--- config.mk ---
export PLATFORM = asap7
export DESIGN_NAME = vend_ctrl_fsm
export DESIGN_NICKNAME = d
export VERILOG_FILES = /design/src/rtl/vend_ctrl_fsm.sv
export SDC_FILE = /design/constraint.sdc
export NUM_CORES = 1
export LEC_CHECK = 0
export CAP_MARGIN = 20
export CORE_MARGIN = 1
export CORE_UTILIZATION = 28
export CORNER = TC
export CTS_CLUSTER_DIAMETER = 20
export DETAILED_ROUTE_END_ITERATION = 16
export DONT_BUFFER_PORTS = 1
export GPL_TIMING_DRIVEN = 1
export HOLD_SLACK_MARGIN = 10.0
export SETUP_SLACK_MARGIN = 15.0
export SYNTH_ARGS = -nofsm -noshare
export SYNTH_HDL_FRONTEND = slang
export SYNTH_SLANG_ARGS = --single-unit
--- constraint.sdc ---
# times in ps, capacitances in fF
create_clock -name clk -period 490 [get_ports clk]
set_input_delay 0 -clock clk [delete_from_list [all_inputs] [get_ports clk]]
set_output_delay 0 -clock clk [all_outputs]
set_load 1 [all_outputs]
--- src/rtl/vend_ctrl_fsm.sv ---
// Vending controller: nickel/dime credit tracking toward a 25c price,
// timed dispense pulse, and change/refund returned as nickel pulses.
// Also holds the credit-range checker used by the controller.

// Simulation checker: accumulated credit must fit the 3-bit credit range.
module vend_ctrl_fsm_chk (
  input logic       clk,
  input logic       reset,
  input logic [3:0] credit_sum_s
);

  // Flag any credit accumulation that would not fit in 3 bits
  always @(posedge clk) begin
    if (!reset) begin
      assert (credit_sum_s <= 4'd7)
        else $error("credit overflow: %0d", credit_sum_s);
    end
  end

endmodule

module vend_ctrl_fsm #(
  parameter int VEND_CYCLES = 4,
  parameter int PULSE_GAP   = 1
) (
  input  logic       clk,
  input  logic       reset,
  input  logic       coin_n,
  input  logic       coin_d,
  input  logic       cancel,
  output logic [3:0] State,
  output logic [2:0] credit,
  output logic       dispense,
  output logic       change_pulse,
  output logic       coin_reject
);

  localparam int TW = 8;
  localparam logic [TW-1:0] VEND_LAST_C = TW'(VEND_CYCLES - 1);
  localparam logic [TW-1:0] GAP_LAST_C  = TW'(PULSE_GAP - 1);

  typedef enum logic [3:0] {
    S_IDLE   = 4'd0,
    S_C5     = 4'd1,
    S_C10    = 4'd2,
    S_C15    = 4'd3,
    S_C20    = 4'd4,
    S_PAID   = 4'd5,
    S_VEND   = 4'd6,
    S_CHANGE = 4'd7,
    S_CANCEL = 4'd8
  } state_t;

  state_t        state_r, state_nx_s;
  logic [2:0]    credit_r, credit_nx_s;
  logic [TW-1:0] timer_r, timer_nx_s;
  logic          dispense_r, dispense_nx_s;
  logic          pulse_r, pulse_nx_s;
  logic          reject_r, reject_nx_s;
  logic          n_q_r, d_q_r, c_q_r;
  logic          n_edge_s, d_edge_s, c_edge_s;
  logic          accepting_s;
  logic [3:0]    sum_s;
  logic [3:0]    chk_sum_s;

  assign n_edge_s    = coin_n & ~n_q_r;
  assign d_edge_s    = coin_d & ~d_q_r;
  assign c_edge_s    = cancel & ~c_q_r;
  assign accepting_s = (state_r <= S_C20);
  assign sum_s       = {1'b0, credit_r} + {3'b000, n_edge_s} + {2'b00, d_edge_s, 1'b0};
  assign chk_sum_s   = accepting_s ? sum_s : {1'b0, credit_r};

  // Edge-detect history; reset high so levels held through reset are not edges
  always_ff @(posedge clk or posedge reset) begin
    if (reset) begin
      n_q_r <= 1'b1;
      d_q_r <= 1'b1;
      c_q_r <= 1'b1;
    end else begin
      n_q_r <= coin_n;
      d_q_r <= coin_d;
      c_q_r <= cancel;
    end
  end

  // State, credit, timer and registered (Moore) outputs
  always_ff @(posedge clk or posedge reset) begin
    if (reset) begin
      state_r    <= S_IDLE;
      credit_r   <= 3'd0;
      timer_r    <= '0;
      dispense_r <= 1'b0;
      pulse_r    <= 1'b0;
      reject_r   <= 1'b0;
    end else begin
      state_r    <= state_nx_s;
      credit_r   <= credit_nx_s;
      timer_r    <= timer_nx_s;
      dispense_r <= dispense_nx_s;
      pulse_r    <= pulse_nx_s;
      reject_r   <= reject_nx_s;
    end
  end

  // Next-state, credit bookkeeping and next output values
  always_comb begin
    state_nx_s    = state_r;
    credit_nx_s   = credit_r;
    timer_nx_s    = timer_r;
    dispense_nx_s = 1'b0;
    pulse_nx_s    = 1'b0;
    reject_nx_s   = 1'b0;

    // Coins arriving while not accepting are refused, one pulse per cycle
    if (!accepting_s && (n_edge_s || d_edge_s)) begin
      reject_nx_s = 1'b1;
    end else begin
      reject_nx_s = 1'b0;
    end

    case (state_r)
      S_IDLE, S_C5, S_C10, S_C15, S_C20: begin
        credit_nx_s = sum_s[2:0];
        timer_nx_s  = '0;
        if (c_edge_s && (state_r != S_IDLE)) begin
          // Same-cycle coins are credited first, then everything is refunded
          state_nx_s = S_CANCEL;
          pulse_nx_s = 1'b1;
        end else if (sum_s >= 4'd5) begin
          state_nx_s = S_PAID;
        end else begin
          state_nx_s = state_t'(sum_s);
        end
      end
      S_PAID: begin
        credit_nx_s   = credit_r - 3'd5;
        state_nx_s    = S_VEND;
        timer_nx_s    = '0;
        dispense_nx_s = 1'b1;
      end
      S_VEND: begin
        if (timer_r >= VEND_LAST_C) begin
          timer_nx_s = '0;
          if (credit_r != 3'd0) begin
            state_nx_s = S_CHANGE;
            pulse_nx_s = 1'b1;
          end else begin
            state_nx_s = S_IDLE;
          end
        end else begin
          timer_nx_s    = timer_r + 8'd1;
          dispense_nx_s = 1'b1;
        end
      end
      S_CHANGE, S_CANCEL: begin
        if (pulse_r) begin
          // One nickel leaves on the edge that ends the pulse
          credit_nx_s = credit_r - 3'd1;
          timer_nx_s  = '0;
        end else if (timer_r >= GAP_LAST_C) begin
          timer_nx_s = '0;
          if (credit_r == 3'd0) begin
            state_nx_s = S_IDLE;
          end else begin
            pulse_nx_s = 1'b1;
          end
        end else begin
          timer_nx_s = timer_r + 8'd1;
        end
      end
      default: begin
        state_nx_s  = S_IDLE;
        credit_nx_s = 3'd0;
        timer_nx_s  = '0;
      end
    endcase
  end

  assign State        = state_r;
  assign credit       = credit_r;
  assign dispense     = dispense_r;
  assign change_pulse = pulse_r;
  assign coin_reject  = reject_r;

  vend_ctrl_fsm_chk u_chk (
    .clk          (clk),
    .reset        (reset),
    .credit_sum_s (chk_sum_s)
  );

endmodule

--- asap7_excerpts/config.mk ---
# Excerpt of asap7/config.mk
# The design's config.mk overrides what is set with ?=.
export DONT_USE_CELLS          = *x1p*_ASAP7* *xp*_ASAP7*
export DONT_USE_CELLS          += SDF* ICG*
export IO_PLACER_H             ?= M4
export IO_PLACER_V             ?= M5
export PLACE_DENSITY ?= 0.60
export MIN_ROUTING_LAYER       ?= M2
export MIN_CLK_ROUTING_LAYER   ?= M4
export MAX_ROUTING_LAYER       ?= M7
--- asap7_excerpts/tech.lef ---
# Excerpt of asap7/lef/asap7_tech_1x_201209.lef
LAYER M1
  TYPE ROUTING ;
  DIRECTION VERTICAL ;
  PITCH 0.036 ;
  WIDTH 0.018 ;
END M1
LAYER M2
  TYPE ROUTING ;
  DIRECTION HORIZONTAL ;
  WIDTH 0.018 ;
  PITCH 0.045 0.036 ;
END M2
LAYER M3
  TYPE ROUTING ;
  DIRECTION VERTICAL ;
  PITCH 0.036 ;
  WIDTH 0.018 ;
END M3
LAYER M4
  TYPE ROUTING ;
  DIRECTION HORIZONTAL ;
  PITCH 0.048 ;
  WIDTH 0.024 ;
END M4
LAYER M5
  TYPE ROUTING ;
  DIRECTION VERTICAL ;
  PITCH 0.048 ;
  WIDTH 0.024 ;
END M5
LAYER M6
  TYPE ROUTING ;
  DIRECTION HORIZONTAL ;
  PITCH 0.064 ;
  WIDTH 0.032 ;
END M6
LAYER M7
  TYPE ROUTING ;
  DIRECTION VERTICAL ;
  PITCH 0.064 ;
  WIDTH 0.032 ;
  TYPE ROUTING ;
  DIRECTION VERTICAL ;
END M7
# Excerpt of asap7/lef/asap7sc7p5t_28_R_1x_220121a.lef
SITE asap7sc7p5t
  CLASS CORE ;
  SIZE 0.054 BY 0.270 ;
END asap7sc7p5t
--- asap7_excerpts/setRC.tcl ---
# Excerpt of asap7/setRC.tcl
# Resistance in kohm and capacitance in fF, per um of wire. Final timing uses extracted values instead.
set_layer_rc -layer M2 -resistance 4.62311E-02 -capacitance 1.84542E-01
set_layer_rc -layer M3 -resistance 3.63251E-02 -capacitance 1.53955E-01
set_layer_rc -layer M4 -resistance 2.03083E-02 -capacitance 1.89434E-01
set_layer_rc -layer M5 -resistance 1.93005E-02 -capacitance 1.71593E-01
set_layer_rc -layer M6 -resistance 1.18619E-02 -capacitance 1.76146E-01
set_layer_rc -layer M7 -resistance 1.25311E-02 -capacitance 1.47030E-01
set_wire_rc -signal -resistance 3.23151E-02 -capacitance 1.73323E-01
set_wire_rc -clock -resistance 5.13971E-02 -capacitance 1.44549E-01
--- asap7_excerpts/cells.lib ---
/* Excerpt of the cell library that the flow read, with its values unchanged. It holds, for a
   selection of cell families, the type with the most total area after synthesis of the first run.
   It also covers part of the worst setup path after layout of the first run. Delay tables are given
   for some arcs of that path. Where several tables fit an arc's edges, the slowest sets its delay;
   tables that set no delay on this path are left out. The other tables are samples, cut to their
   first index points. Units and nominal conditions, the same in each file, are given once.
   Everything else is left out. */
/* asap7/lib/NLDM/asap7sc7p5t_SEQ_RVT_TT_nldm_220123.lib */
library (asap7sc7p5t_SEQ_RVT_TT_nldm_220123) {
  delay_model : table_lookup;
  capacitive_load_unit (1,ff);
  leakage_power_unit : "1pW";
  time_unit : "1ps";
  voltage_unit : "1V";
  nom_temperature : 25;
  nom_voltage : 0.7;
  operating_conditions (PVT_0P7V_25C) {
    process : 1;
    temperature : 25;
    voltage : 0.7;
  }
  lu_table_template (delay_template_7x7) {
    variable_1 : input_net_transition;
    variable_2 : total_output_net_capacitance;
  }
  power_lut_template (passive_power_template_7x1) {
    variable_1 : input_transition_time;
  }
  cell (DFFASRHQNx1_ASAP7_75t_R) {
    area : 0.37908;
    leakage_power () {
      value : 288.555;
    }
    pin (QN) {
      direction : output;
      function : "IQN";
      timing () {
        related_pin : "CLK";
        timing_sense : non_unate;
        timing_type : rising_edge;
        cell_fall (delay_template_7x7) {
          index_1 ("5, 10, 20, 40, 80, 160, 320");
          index_2 ("0.72, 1.44, 2.88, 5.76, 11.52, 23.04, 46.08");
          values ( \
            "52.3163, 58.133, 67.2161, 80.6453, 102.26, 141.037, 216.121", \
            "54.0278, 59.8579, 68.9454, 82.3745, 103.994, 142.767, 217.848", \
            "57.3852, 63.2169, 72.3062, 85.7377, 107.359, 146.133, 221.215", \
            "63.0432, 68.8819, 77.9739, 91.4094, 113.046, 151.79, 226.828", \
            "71.2421, 77.1001, 86.1947, 99.6339, 121.274, 160.028, 235.072", \
            "82.509, 88.3227, 97.4044, 110.844, 132.466, 171.227, 246.26", \
            "97.6352, 103.419, 112.47, 125.896, 147.549, 186.348, 261.403" \
          );
        }
      }
    }
    pin (CLK) {
      direction : input;
      capacitance : 0.462899;
      internal_power () {
        when : "(!D * !RESETN * !SETN * !QN)";
        rise_power (passive_power_template_7x1) {
          index_1 ("5, 10");
          values ( \
            "0.267014, 0.264108" \
          );
        }
      }
    }
    pin (D) {
      direction : input;
      capacitance : 0.561679;
    }
    pin (RESETN) {
      direction : input;
      capacitance : 0.73979;
    }
    pin (SETN) {
      direction : input;
      capacitance : 1.07945;
    }
    ff (IQN,IQNN) {
      clear : "!SETN";
      clocked_on : "CLK";
      next_state : "!D";
      preset : "!RESETN";
    }
  }
}
/* asap7/lib/NLDM/asap7sc7p5t_SIMPLE_RVT_TT_nldm_211120.lib.gz */
library (asap7sc7p5t_SIMPLE_RVT_TT_nldm_211120) {
  lu_table_template (delay_template_7x7_x1) {
    variable_1 : input_net_transition;
    variable_2 : total_output_net_capacitance;
  }
  cell (AND3x1_ASAP7_75t_R) {
    area : 0.08748;
    leakage_power () {
      value : 100.76;
    }
    pin (Y) {
      direction : output;
      function : "(A * B * C)";
      timing () {
        related_pin : "B";
        timing_sense : positive_unate;
        timing_type : combinational;
        cell_rise (delay_template_7x7_x1) {
          index_1 ("5, 10, 20, 40, 80, 160, 320");
          index_2 ("0.72, 1.44, 2.88, 5.76, 11.52, 23.04, 46.08");
          values ( \
            "22.9573, 26.7061, 33.1734, 44.982, 67.8443, 113.285, 204.001", \
            "24.1001, 27.8392, 34.2918, 46.1185, 68.9829, 114.424, 205.138", \
            "26.3619, 30.0796, 36.5231, 48.3377, 71.2109, 116.645, 207.375", \
            "30.2558, 34.1009, 40.6426, 52.5282, 75.4107, 120.863, 211.598", \
            "36.0929, 39.9638, 46.6283, 58.6928, 81.8073, 127.282, 218.033", \
            "44.0733, 48.1499, 54.9234, 67.0659, 90.2441, 136.11, 226.82", \
            "55.2132, 59.7234, 66.812, 79.244, 102.313, 148.075, 239.221" \
          );
        }
      }
    }
    pin (A) {
      direction : input;
      capacitance : 0.589755;
    }
    pin (B) {
      direction : input;
      capacitance : 0.553015;
    }
    pin (C) {
      direction : input;
      capacitance : 0.55229;
    }
  }
  cell (FAx1_ASAP7_75t_R) {
    area : 0.20412;
    pin (CON) {
      direction : output;
      function : "(!A * !B) + (!A * !CI) + (!B * !CI)";
      timing () {
        related_pin : "CI";
        timing_sense : negative_unate;
        timing_type : combinational;
        when : "(!A * B)";
        cell_rise (delay_template_7x7_x1) {
          index_1 ("5, 10, 20, 40, 80, 160, 320");
          index_2 ("0.72, 1.44, 2.88, 5.76, 11.52, 23.04, 46.08");
          values ( \
            "18.5292, 24.3588, 35.7799, 58.4032, 103.493, 193.529, 373.62", \
            "20.0723, 25.8776, 37.3081, 60.1437, 105.255, 195.299, 375.353", \
            "23.0903, 28.9828, 40.3977, 63.193, 108.287, 198.24, 378.392", \
            "29.4827, 35.5839, 47.0042, 69.6555, 114.823, 204.723, 384.704", \
            "38.4409, 46.6601, 60.2238, 83.0802, 127.573, 217.715, 398.184", \
            "50.8361, 61.5532, 79.7082, 108.747, 155.583, 244.996, 424.536", \
            "67.4513, 81.5754, 105.874, 144.815, 205.82, 300.854, 479.231" \
          );
        }
      }
    }
    pin (SN) {
      direction : output;
      function : "(A * B * !CI) + (A * !B * CI) + (!A * B * CI) + (!A * !B * !CI)";
    }
    pin (A) {
      direction : input;
      capacitance : 1.82696;
    }
    pin (B) {
      direction : input;
      capacitance : 1.99671;
    }
    pin (CI) {
      direction : input;
      capacitance : 1.49446;
    }
  }
  cell (NAND2x1_ASAP7_75t_R) {
    area : 0.08748;
    leakage_power () {
      value : 91.2355;
    }
    pin (Y) {
      direction : output;
      function : "(!A) + (!B)";
    }
    pin (A) {
      direction : input;
      capacitance : 0.990183;
    }
    pin (B) {
      direction : input;
      capacitance : 0.990331;
    }
  }
}
=== Cells and area after synthesis of the first run, for the excerpt's cell types ===
{| class="wikitable"
|+ Cells by type
! cell type !! number !! area (um2)
|-
| DFFASRHQNx1 || 15 || 5.686
|-
| NAND2x1 || 12 || 1.050
|-
| AND3x1 || 7 || 0.612
|-
| FAx1 || 1 || 0.204
|-
| other types (27) || 67 || 6.648
|-
| total || 102 || 14.201
|}

=== Cell delays on the worst setup path of the routed design of the first run ===
With extracted wires. A load is pins plus wire; the timer also models wire resistance, so a delay can differ from the table's value at that load.

* Path type: reg-to-reg
* Launch clock arrival: 43.5 ps

{| class="wikitable"
|+ Arcs
! cell type !! timing arc !! transitions !! wire delay to the input (ps) !! input transition (ps) !! load (fF) !! cell delay (ps)
|-
| DFFASRHQNx1 || CLK -> QN || rise -> fall || 0.0 || 27.5 || 4.50 || 81.7
|-
| INVx1 || A -> Y || fall -> rise || 0.4 || 51.2 || 3.18 || 32.4
|-
| NAND2x1 || A -> Y || rise -> fall || 0.2 || 39.6 || 1.57 || 16.7
|-
| FAx1 || CI -> CON || fall -> rise || 0.1 || 17.1 || 3.09 || 41.1
|-
| FAx1 || CON -> SN || rise -> fall || 0.0 || 75.6 || 2.43 || 36.7
|-
| MAJx2 || B -> Y || fall -> fall || 0.2 || 75.8 || 1.23 || 47.4
|-
| OAI21x1 || A1 -> Y || fall -> rise || 0.1 || 12.6 || 1.03 || 13.9
|-
| AND3x1 || B -> Y || rise -> rise || 0.1 || 17.2 || 1.20 || 28.2
|-
| AOI21x1 || B -> Y || rise -> fall || 0.1 || 17.0 || 0.63 || 9.7
|}

* Arrival: 352.7 ps
* Data required time: 526.1 ps
* Path slack: 173.4 ps

==> impl_metrics.toml, run 1 <==
[placement]
dp_hpwl_um = 196
io_buffers = 0
dp_cells = 163
place.gp.congestion = 0.5009

[floorplan]
core_um2 = 49.66
io_pins = 15
die_h_um = 9.121
dieArea_um2 = 83.19
rows = 26
die_w_um = 9.121
start_util_pct = 28.60

[timing]
setup_viol = 0
fmax_ghz = 3.159
fin_worst_skew_ps = 3.644
tightest_slew_ps = 105.0
maxSlewHeadroom_pct = 67.20
rsz0062_at_grt = "false"
fin_crit_sh_pct = 64.61
timing.setup.tns_ps = 0
finalHoldViolations = 0
fin_crit_ps = 316.6
drv_slew = 0

[cells_and_area]
final_nets = 142
n_antenna_cell = 0
multiInputGateArea_um2 = 7.086
fin_util_pct = 35.09
drive_gt1_share_pct = 31.85
fin_cells = 187
area_delta_synth_final_pct = 22.69
fill_cells = 247
area.sequential_um2 = 5.686

[yosys]
synth_area_per_cell_um2 = 0.1392
syn_area_um2 = 14.20
ys_seq_area_share_pct = 40.04
syn-instance-count = 102
ys_seq_elements = 15
ys_types = 31
ys.warnings.count = 1

[worst_setup_path]
r2r_slack_ps = 173
start_kind = "flip-flop"
cp-end-kind = "flip-flop"
cp.required_ps = 526
reg2reg_to = "State[0]"
crit_path_max_fanout = 6
critPathKind = "reg2reg"
rr_worst_depth = 7
critPathArrivalTime_ps = 353
startpoint = "credit[0]"
r2r_start = "credit[0]"

[grt]
grt_pass1_vias = 962
grt_max_degree = 16
grt_pass1_wl_um = 449
gr-usage-all-layers_pct = 4.115
grt_overflow = 0

[clock_tree]
cts_htree_levels = 1
hold_buffers = 20
insertion_delay_ps = 44
clock_sinks = 15
cts_tree = "built"
cts_repair_resize_count = 0
cts_buffer_depth = 2
cts_root_buf = "BUFx2"
cts_buffers = 3
cts_setup_buffers = 0
clk_pin_slew_worst_paths_ps = 28

[detailed_routing]
drt_drc_violations_left = 0
postRouteAntennaNets = 0
drtIter0Drc = 31
vias_per_cell = 5.519
routed_wl_um = 270
vias = 1032
firstDrtPassIters = 2
wire_per_inst_um = 1.444

[power_and_ir_drop]
p_comb_share_pct = 58.4
seq_power_share_pct = 32.9
p_per_area_nw_per_um2 = 13250
p_sw_mw = 0.1036
power.share.clock_pct = 8.6
leakage_nw = 10.66
p_int_mw = 0.1272
switching_share_pct = 44.89
ir_drop_v = 0.001829
total_power_mw = 0.2308

[hold_path]
hold_class = "in2async"

[run_status]
outcome = "finished clean"

[flow_run]
cap_viol_max_count = 0
==> cell type report <==
| class | instances | area share, % |
|---|---|---|
| inverters | 15 | 4.184 |
| repair buffers | 20 | 8.368 |
| tie cells | 15 | 3.766 |
| flip-flops and latches | 15 | 32.64 |
| well taps | 52 | 8.703 |
| clock buffers | 4 | 1.674 |
| multi-input cells | 66 | 40.67 |
==> kinds of logic after synthesis <==
kind of cell | Yosys count | synth area share (%)
flip-flops | 15 | 40.04
AND/OR/NAND/NOR | 36 | 23.92
other | 1 | 0.3080
buffers and inverters | 20 | 9.754
adder cells (fa/ha/maj) | 2 | 2.361
XOR/XNOR | 3 | 3.388
AO/OA/AOI/OAI | 25 | 20.23
==> through the flow <==
step	area (um2)	hold slack, ps	setup WS [ps]
final	17.42	16.60	173.4
after global routing	17.42	19.97	161.1
after CTS	17.42	16.53	175.4
after detailed placement	15.67	-10.27	181.8
after global placement	15.67	-10.28	181.5
after floorplan	14.81	-10.38	207.7
==> routing by layer <==
metal / share of wire, % / vias up / GRT usage (%) / wire (um)
M2: 39 / 548 / 9.752 / 105
M3: 47 / 70 / 7.473 / 126
M6: 0 / 0 / 0 / 0
M5: 3.7 / 0 / 1.451 / 10
M4: 10 / 13 / 1.485 / 27
M7: 0 / - / 0 / 0
M1: - / 401 / - / -
==> registers in the layout, indices dropped and copies added (netlist names) <==
signal / cells
coin_reject: 1
d_q_r: 1
dispense: 1
n_q_r: 1
change_pulse: 1
credit: 3
timer_r: 2
c_q_r: 1
State: 4
==> cell usage in the layout, fill, tap and decap left out, types with 2 or more instances in the layout <==
master,n
AND3x1,7
OR5x1,2
AND5x1,2
AND4x1,4
AO21x1,7
AO32x1,2
AOI21x1,4
NAND2x1,12
INVx1,13
BUFx2,24
XNOR2x2,3
OAI22x1,2
AND2x2,3
OA21x2,4
OR3x1,3
TIEHIx1,15
DFFASRHQNx1,15
==> worst max-delay path, cell delays in order, from the launching register on <==
cell	delay, ps
DFFASRHQNx1	82
INVx1	32
NAND2x1	17
FAx1	78
MAJx2	47
OAI21x1	14
AND3x1	28
AOI21x1	10
==> worst max-delay path by stage <==
stage                     to  cells after the start
finish              State[0]                      7
global route        State[0]                      7
CTS                 State[0]                      7
detailed placement  State[0]                      7
global placement    State[0]                      7
floorplan           State[0]                      7
==> power by group through the flow <==
| stage | Combinational (mW) | Clock [mW] | Sequential [mW] |
|---|---|---|---|
| global placement | 0.131 | 0 | 0.0767 |
| CTS | 0.135 | 0.0201 | 0.0760 |
| floorplan | 0.144 | 0 | 0.0615 |
| global route | 0.142 | 0.0215 | 0.0778 |
| detailed placement | 0.131 | 0 | 0.0769 |
| finish | 0.135 | 0.0199 | 0.0760 |
==> Yosys cell counts <==
| cell | instances | area share [%] |
|---|---|---|
| DFFASRHQNx1 | 15 | 40 |
| INVx1 | 13 | 4.0 |
| NAND2x1 | 12 | 7.4 |
| AND3x1 | 7 | 4.3 |
| AO21x1 | 7 | 4.3 |
| AND4x1 | 4 | 2.9 |
| AOI21x1 | 4 | 3.3 |
| BUFx6f | 4 | 4.1 |
| OA21x2 | 4 | 2.9 |
| AND2x2 | 3 | 1.8 |
| OR3x1 | 3 | 1.8 |
| XNOR2x2 | 3 | 3.4 |
| AND5x1 | 2 | 1.6 |
| AO32x1 | 2 | 1.6 |
| OAI22x1 | 2 | 2.1 |
| OR5x1 | 2 | 1.6 |
| AO21x2 | 1 | 0.72 |
| AO31x2 | 1 | 1.6 |
| AOI22x1 | 1 | 1.0 |
| BUFx2 | 1 | 0.51 |
| FAx1 | 1 | 1.4 |
| INVx2 | 1 | 0.41 |
| INVx5 | 1 | 0.72 |
| MAJx2 | 1 | 0.92 |
| NAND2x2 | 1 | 1.0 |
| OA211x2 | 1 | 0.82 |
| OA22x2 | 1 | 1.0 |
| OAI21x1 | 1 | 0.82 |
| OR2x2 | 1 | 0.62 |
| OR4x1 | 1 | 0.72 |
| TIEHIx1 | 1 | 0.31 |
(Power assumes the default switching activity.)
==> inputs of run 2 (changes only) <==
- ABC_AREA: unset -> 1
- clock period: 490 -> 330 ps (I/O delays scaled with it)
==> run 2 against run 1 <==
Effect of this change:
- sequential cell count did not move
- sequential share of layout area fell by 3.3 points
- wire length rose by 0.74%
- power rose by 55%
- critical path type unchanged
==> impl_metrics.toml, run 2 <==
[timing]
rsz0062_at_grt = "false"
timing.setup.tns_ps = 0
finalHoldViolations = 0
fin_crit_ps = 279.2
drv_slew = 0
tightest_slew_ps = 93.85
setup_slack_ps = 50.77
fin_worst_skew_ps = 3.307
maxSlewHeadroom_pct = 70.67
setup_viol = 0
fin_crit_sh_pct = 84.62
whs_ps = 17.00
fmax_ghz = 3.581

[power_and_ir_drop]
total_power_mw = 0.3571
ir_drop_v = 0.002983
leakage_nw = 12.56
p_per_area_nw_per_um2 = 18420

[yosys]
yosysTopAreaCell = "DFFASRHQNx1"
async_flop_share_pct = 100.0
syn-instance-count = 122
ys_top_cells_by_count = "INVx1, OAI21x1, DFFASRHQNx1, NAND2x1, AOI21x1"
syn_area_um2 = 16.07
ys_seq_elements = 15
ys_seq_area_share_pct = 35.39
synth_top_area_share_pct = 35.39
synthFlopType = "DFFASRHQNx1"
ys.warnings.count = 1
ys_types = 24
yosysMostFrequentCell = "INVx1"
yosys-top-cells-area = "DFFASRHQNx1, OAI21x1, AOI21x1, NAND2x1, INVx1"
synth_area_per_cell_um2 = 0.1317

[floorplan]
die_h_um = 9.575
start_util_pct = 29.36
rows = 27
die_w_um = 9.575
dieArea_um2 = 91.68
io_pins = 15
core_um2 = 54.72

[cells_and_area]
mostFrequentLayoutCells = "BUFx2, INVx1, OAI21x1"
drive_gt1_share_pct = 31.41
final_nets = 163
mostFrequentLayoutCell = "BUFx2"
area_delta_synth_final_pct = 20.69
largest_reg_flops = 4
n_antenna_cell = 0
design_area_um2 = 19.39
fin_util_pct = 35.44
fin_cells = 210

[worst_setup_path]
cp.required_ps = 355
critPathBufInv = 2
r2r_slack_ps = 51
cp-end-kind = "flip-flop"
rr_worst_depth = 9
path_cells = "NAND2x1 -> OR2x2 -> FAx1 -> INVx1 -> AND2x2 -> INVx1 -> OAI21x1 -> AOI21x1 -> OAI21x1"
worst_path_max_delay_cell = "DFFASRHQNx1"
critPathKind = "reg2reg"
reg2reg_to = "State[1]"
start_kind = "flip-flop"
slowest_delay_ps = 62
r2r_start = "n_q_r"
critPathArrivalTime_ps = 304
crit_path_max_fanout = 3
path_delay_family = "simple AND/OR/NAND/NOR gates"

[clock_tree]
insertion_delay_ps = 43
hold_buffers = 20
cts_setup_buffers = 0
cts_buffer_depth = 2
cts_repair_resize_count = 0
clk_pin_slew_worst_paths_ps = 27
cts_tree = "built"
cts_htree_levels = 1
clock_sinks = 15
cts_root_buf = "BUFx2"
cts_buffers = 3

[detailed_routing]
firstDrtPassIters = 2
routed_wl_um = 272
postRouteAntennaNets = 0
drt_drc_violations_left = 0
drtIter0Drc = 5
vias = 1023
wire_per_inst_um = 1.295
vias_per_cell = 4.871

[flow_run]
cap_viol_max_count = 0

[grt]
gr-usage-all-layers_pct = 4.169
grt_pass1_vias = 1048
grt_overflow = 0
grt_pass1_wl_um = 475
grt_max_degree = 16

[placement]
place_area_um2 = 17.64
place.gp.congestion = 0.4899
io_buffers = 0
dp_slack_ps = 47.79
dp_cells = 186
dp_hpwl_um = 219.4

[run_status]
outcome = "finished clean"

[hold_path]
hold_class = "in2async"
==> run 2: cell type report <==
cell class,instances,area [um2]
clock buffer,4,0.2916
fill,283,35.33
inverter,26,1.371
multi-input combinational,75,8.267
sequential,15,5.686
tap,54,1.575
tie,15,0.6561
timing repair buffer,21,1.545
==> run 2: logic make-up (layout without fill, tap and decap cells) <==
| logic type | Yosys count | in the layout | synth area share (%) |
|---|---|---|---|
| simple gates | 38 | 38 | 23.41 |
| compound gates | 33 | 33 | 23.77 |
| buf+inv | 31 | 51 | 12.89 |
| flops | 15 | 15 | 35.39 |
| xor+xnor | 3 | 3 | 2.995 |
| fa+ha+maj | 1 | 1 | 1.270 |
| other cells | 1 | 15 | 0.2722 |
==> run 2: worst max-delay path by stage <==
| stage | slack, ps | end | start | depth (start not counted) |
|---|---|---|---|---|
| floorplan | 54 | State[1] | credit[0] | 9 |
| CTS | 49 | State[1] | n_q_r | 9 |
| global route | 40 | State[1] | n_q_r | 9 |
| detailed placement | 48 | State[1] | n_q_r | 9 |
| finish | 51 | State[1] | n_q_r | 9 |
| global placement | 56 | State[1] | n_q_r | 9 |
==> run 2: where the power goes <==
group	internal [mW]	switching, mW
sequential	0.0722	0.0319
combinational	0.0859	0.138
clock	0.0123	0.0171
==> run 2: worst min-delay path: cells and delay by family <==
kind	cells	cell delay (ps)
buffers and inverters	5	96
==> run 2: metal layers <==
layer  global-route usage (%)  wire [um]  vias up
M7                          0          0        -
M6                          0          0        0
M5                      1.727          8        0
M4                      1.700         19        9
M3                      8.494        138       27
M2                      8.381        105      566
M1                          -          -      421
==> inputs of run 3 (changes only) <==
- clock period: 330 -> 275 ps (I/O delays scaled with it)
==> run 3 against run 2 <==
Effect of this change:
- sequential power hardly changed
- largest cell class unchanged
- global-route usage hardly changed
- non-clock buffer count is 14 higher
- count of clock-buffer cells in the layout stayed put
- die area stayed put
- sequential cell count stayed put
- power is 33% higher
- via count is 8.6% higher
- first-iteration DRC count grew to 3.2 times the previous value
- largest power group unchanged
- wire length is 4.4% higher
- clock skew is 1.1 ps higher
- worst setup slack worse by 37 ps
==> impl_metrics.toml, run 3 (same netlist as run 2, synthesis figures left out) <==
[timing]
fin_crit_ps = 260.8
setup_slack_ps = 14.24
rsz0062_at_grt = "true"
drv_slew = 0
fin_crit_sh_pct = 94.82
setup_viol = 0
fin_worst_skew_ps = 4.392
fmax_ghz = 3.835
maxSlewHeadroom_pct = 77.84
tightest_slew_ps = 70.92
whs_ps = 15.14
finalHoldViolations = 0
timing.setup.tns_ps = 0

[floorplan]
die_w_um = 9.575
dieArea_um2 = 91.68
start_util_pct = 29.36
die_h_um = 9.575
core_um2 = 54.72
io_pins = 15
rows = 27

[cells_and_area]
fill_cells = 290
mostFrequentLayoutCell = "BUFx2"
multiInputGateArea_um2 = 8.325
area.sequential_um2 = 5.686
design_area_um2 = 20.81
fin_util_pct = 38.02
n_antenna_cell = 0
area_delta_synth_final_pct = 29.49
mostFrequentLayoutCells = "BUFx2, OAI21x1, INVx1"
largest_reg_flops = 4
drive_gt1_share_pct = 38.24
final_nets = 177
fin_cells = 224

[clock_tree]
cts_root_buf = "BUFx2"
cts_buffers = 3
insertion_delay_ps = 44
cts_htree_levels = 1
cts_tree = "built"
clock_sinks = 15
cts_buffer_depth = 2
clk_pin_slew_worst_paths_ps = 29

[detailed_routing]
routed_wl_um = 284
vias = 1111
postRouteAntennaNets = 0
drt_drc_violations_left = 0
wire_per_inst_um = 1.268
drtIter0Drc = 16
wl_m3_um = 141
firstDrtPassIters = 4
wl_m4_um = 27
vias_per_cell = 4.960
m2_length_um = 107

[placement]
dp_cells = 194
dp_slack_ps = 10.08
dp_hpwl_um = 230.4
place.gp.congestion = 0.4878
io_buffers = 0
place_area_um2 = 18.36

[grt]
grt_pass1_wl_um = 483
grt_overflow = 0
grt_max_degree = 16
grt_pass1_vias = 1094
gr-usage-all-layers_pct = 4.178

[worst_setup_path]
crit_top_cell = "OAI21x1"
rr_worst_depth = 9
cp.required_ps = 301
path_delay_family = "simple AND/OR/NAND/NOR gates"
crit_path_max_fanout = 2
slowest_delay_ps = 63
critPathKind = "reg2reg"
r2r_slack_ps = 14
r2r_start = "n_q_r"
start_kind = "flip-flop"
critPathBufInv = 2
reg2reg_to = "State[1]"
path_cells = "NAND2x1 -> OR2x2 -> FAx1 -> INVx1 -> AND2x2 -> INVx2 -> OAI21x1 -> AOI21x1 -> OAI21x1"
critPathArrivalTime_ps = 287
cp-end-kind = "flip-flop"
worst_path_max_delay_cell = "DFFASRHQNx1"

[run_status]
outcome = "finished clean"

[power_and_ir_drop]
ir_drop_v = 0.003901
leakage_nw = 14.64
total_power_mw = 0.4754
p_per_area_nw_per_um2 = 22850

[hold_path]
hold_class = "in2async"

[flow_run]
cap_viol_max_count = 0
-- run 3: area by class of cell --
type                    count  area share, %
clock buffers               4          1.402
inverters                  26          6.657
multi-input cells          75          40.01
flip-flops and latches     15          27.33
well taps                  54          7.568
tie cells                  15          3.153
repair buffers             35          13.88
-- run 3: repair_timing --
item / CTS / global route
hold buffers: 20 / 0
pin swaps: 2 / 0
resized for setup: 1 / 0
setup buffers: 0 / 6
endpoints found under the hold margin: 24 / 0
setup endpoints to repair: 2 / 4
-- run 3: power breakdown --
| group | switching, mW | total [mW] | leakage, nW | internal, mW |
|---|---|---|---|---|
| logic | 0.195 | 0.332 | 11.9 | 0.137 |
| registers | 0.0203 | 0.107 | 2.45 | 0.0865 |
| clock network | 0.0214 | 0.0362 | 0.273 | 0.0148 |
-- run 3: worst register-to-register path, delay by kind of cell (launching register included) --
kind            cells  stage delay, ps
compound gates      3              38
fa+ha+maj           1              53
buf+inv             2              23
flops               1              63
simple gates        3              65
-- run 3: worst max path at each step --
stage                         start        to  slack [ps]  depth (start not counted)
after floorplan           credit[0]  State[1]           5                          9
after global placement        n_q_r  State[1]          17                          9
after detailed placement      n_q_r  State[1]          10                          9
after CTS                     n_q_r  State[1]          12                          9
after global routing          n_q_r  State[1]          -2                          9
final                         n_q_r  State[1]          14                          9
-- run 3: layer usage --
layer	part of all wire [%]	vias to the layer above	track usage [%]
M1	-	449	-
M2	38	610	8.512
M3	50	39	8.705
M4	9.5	11	1.837
M5	2.5	2	1.200
M6	0	0	0
M7	0	-	0
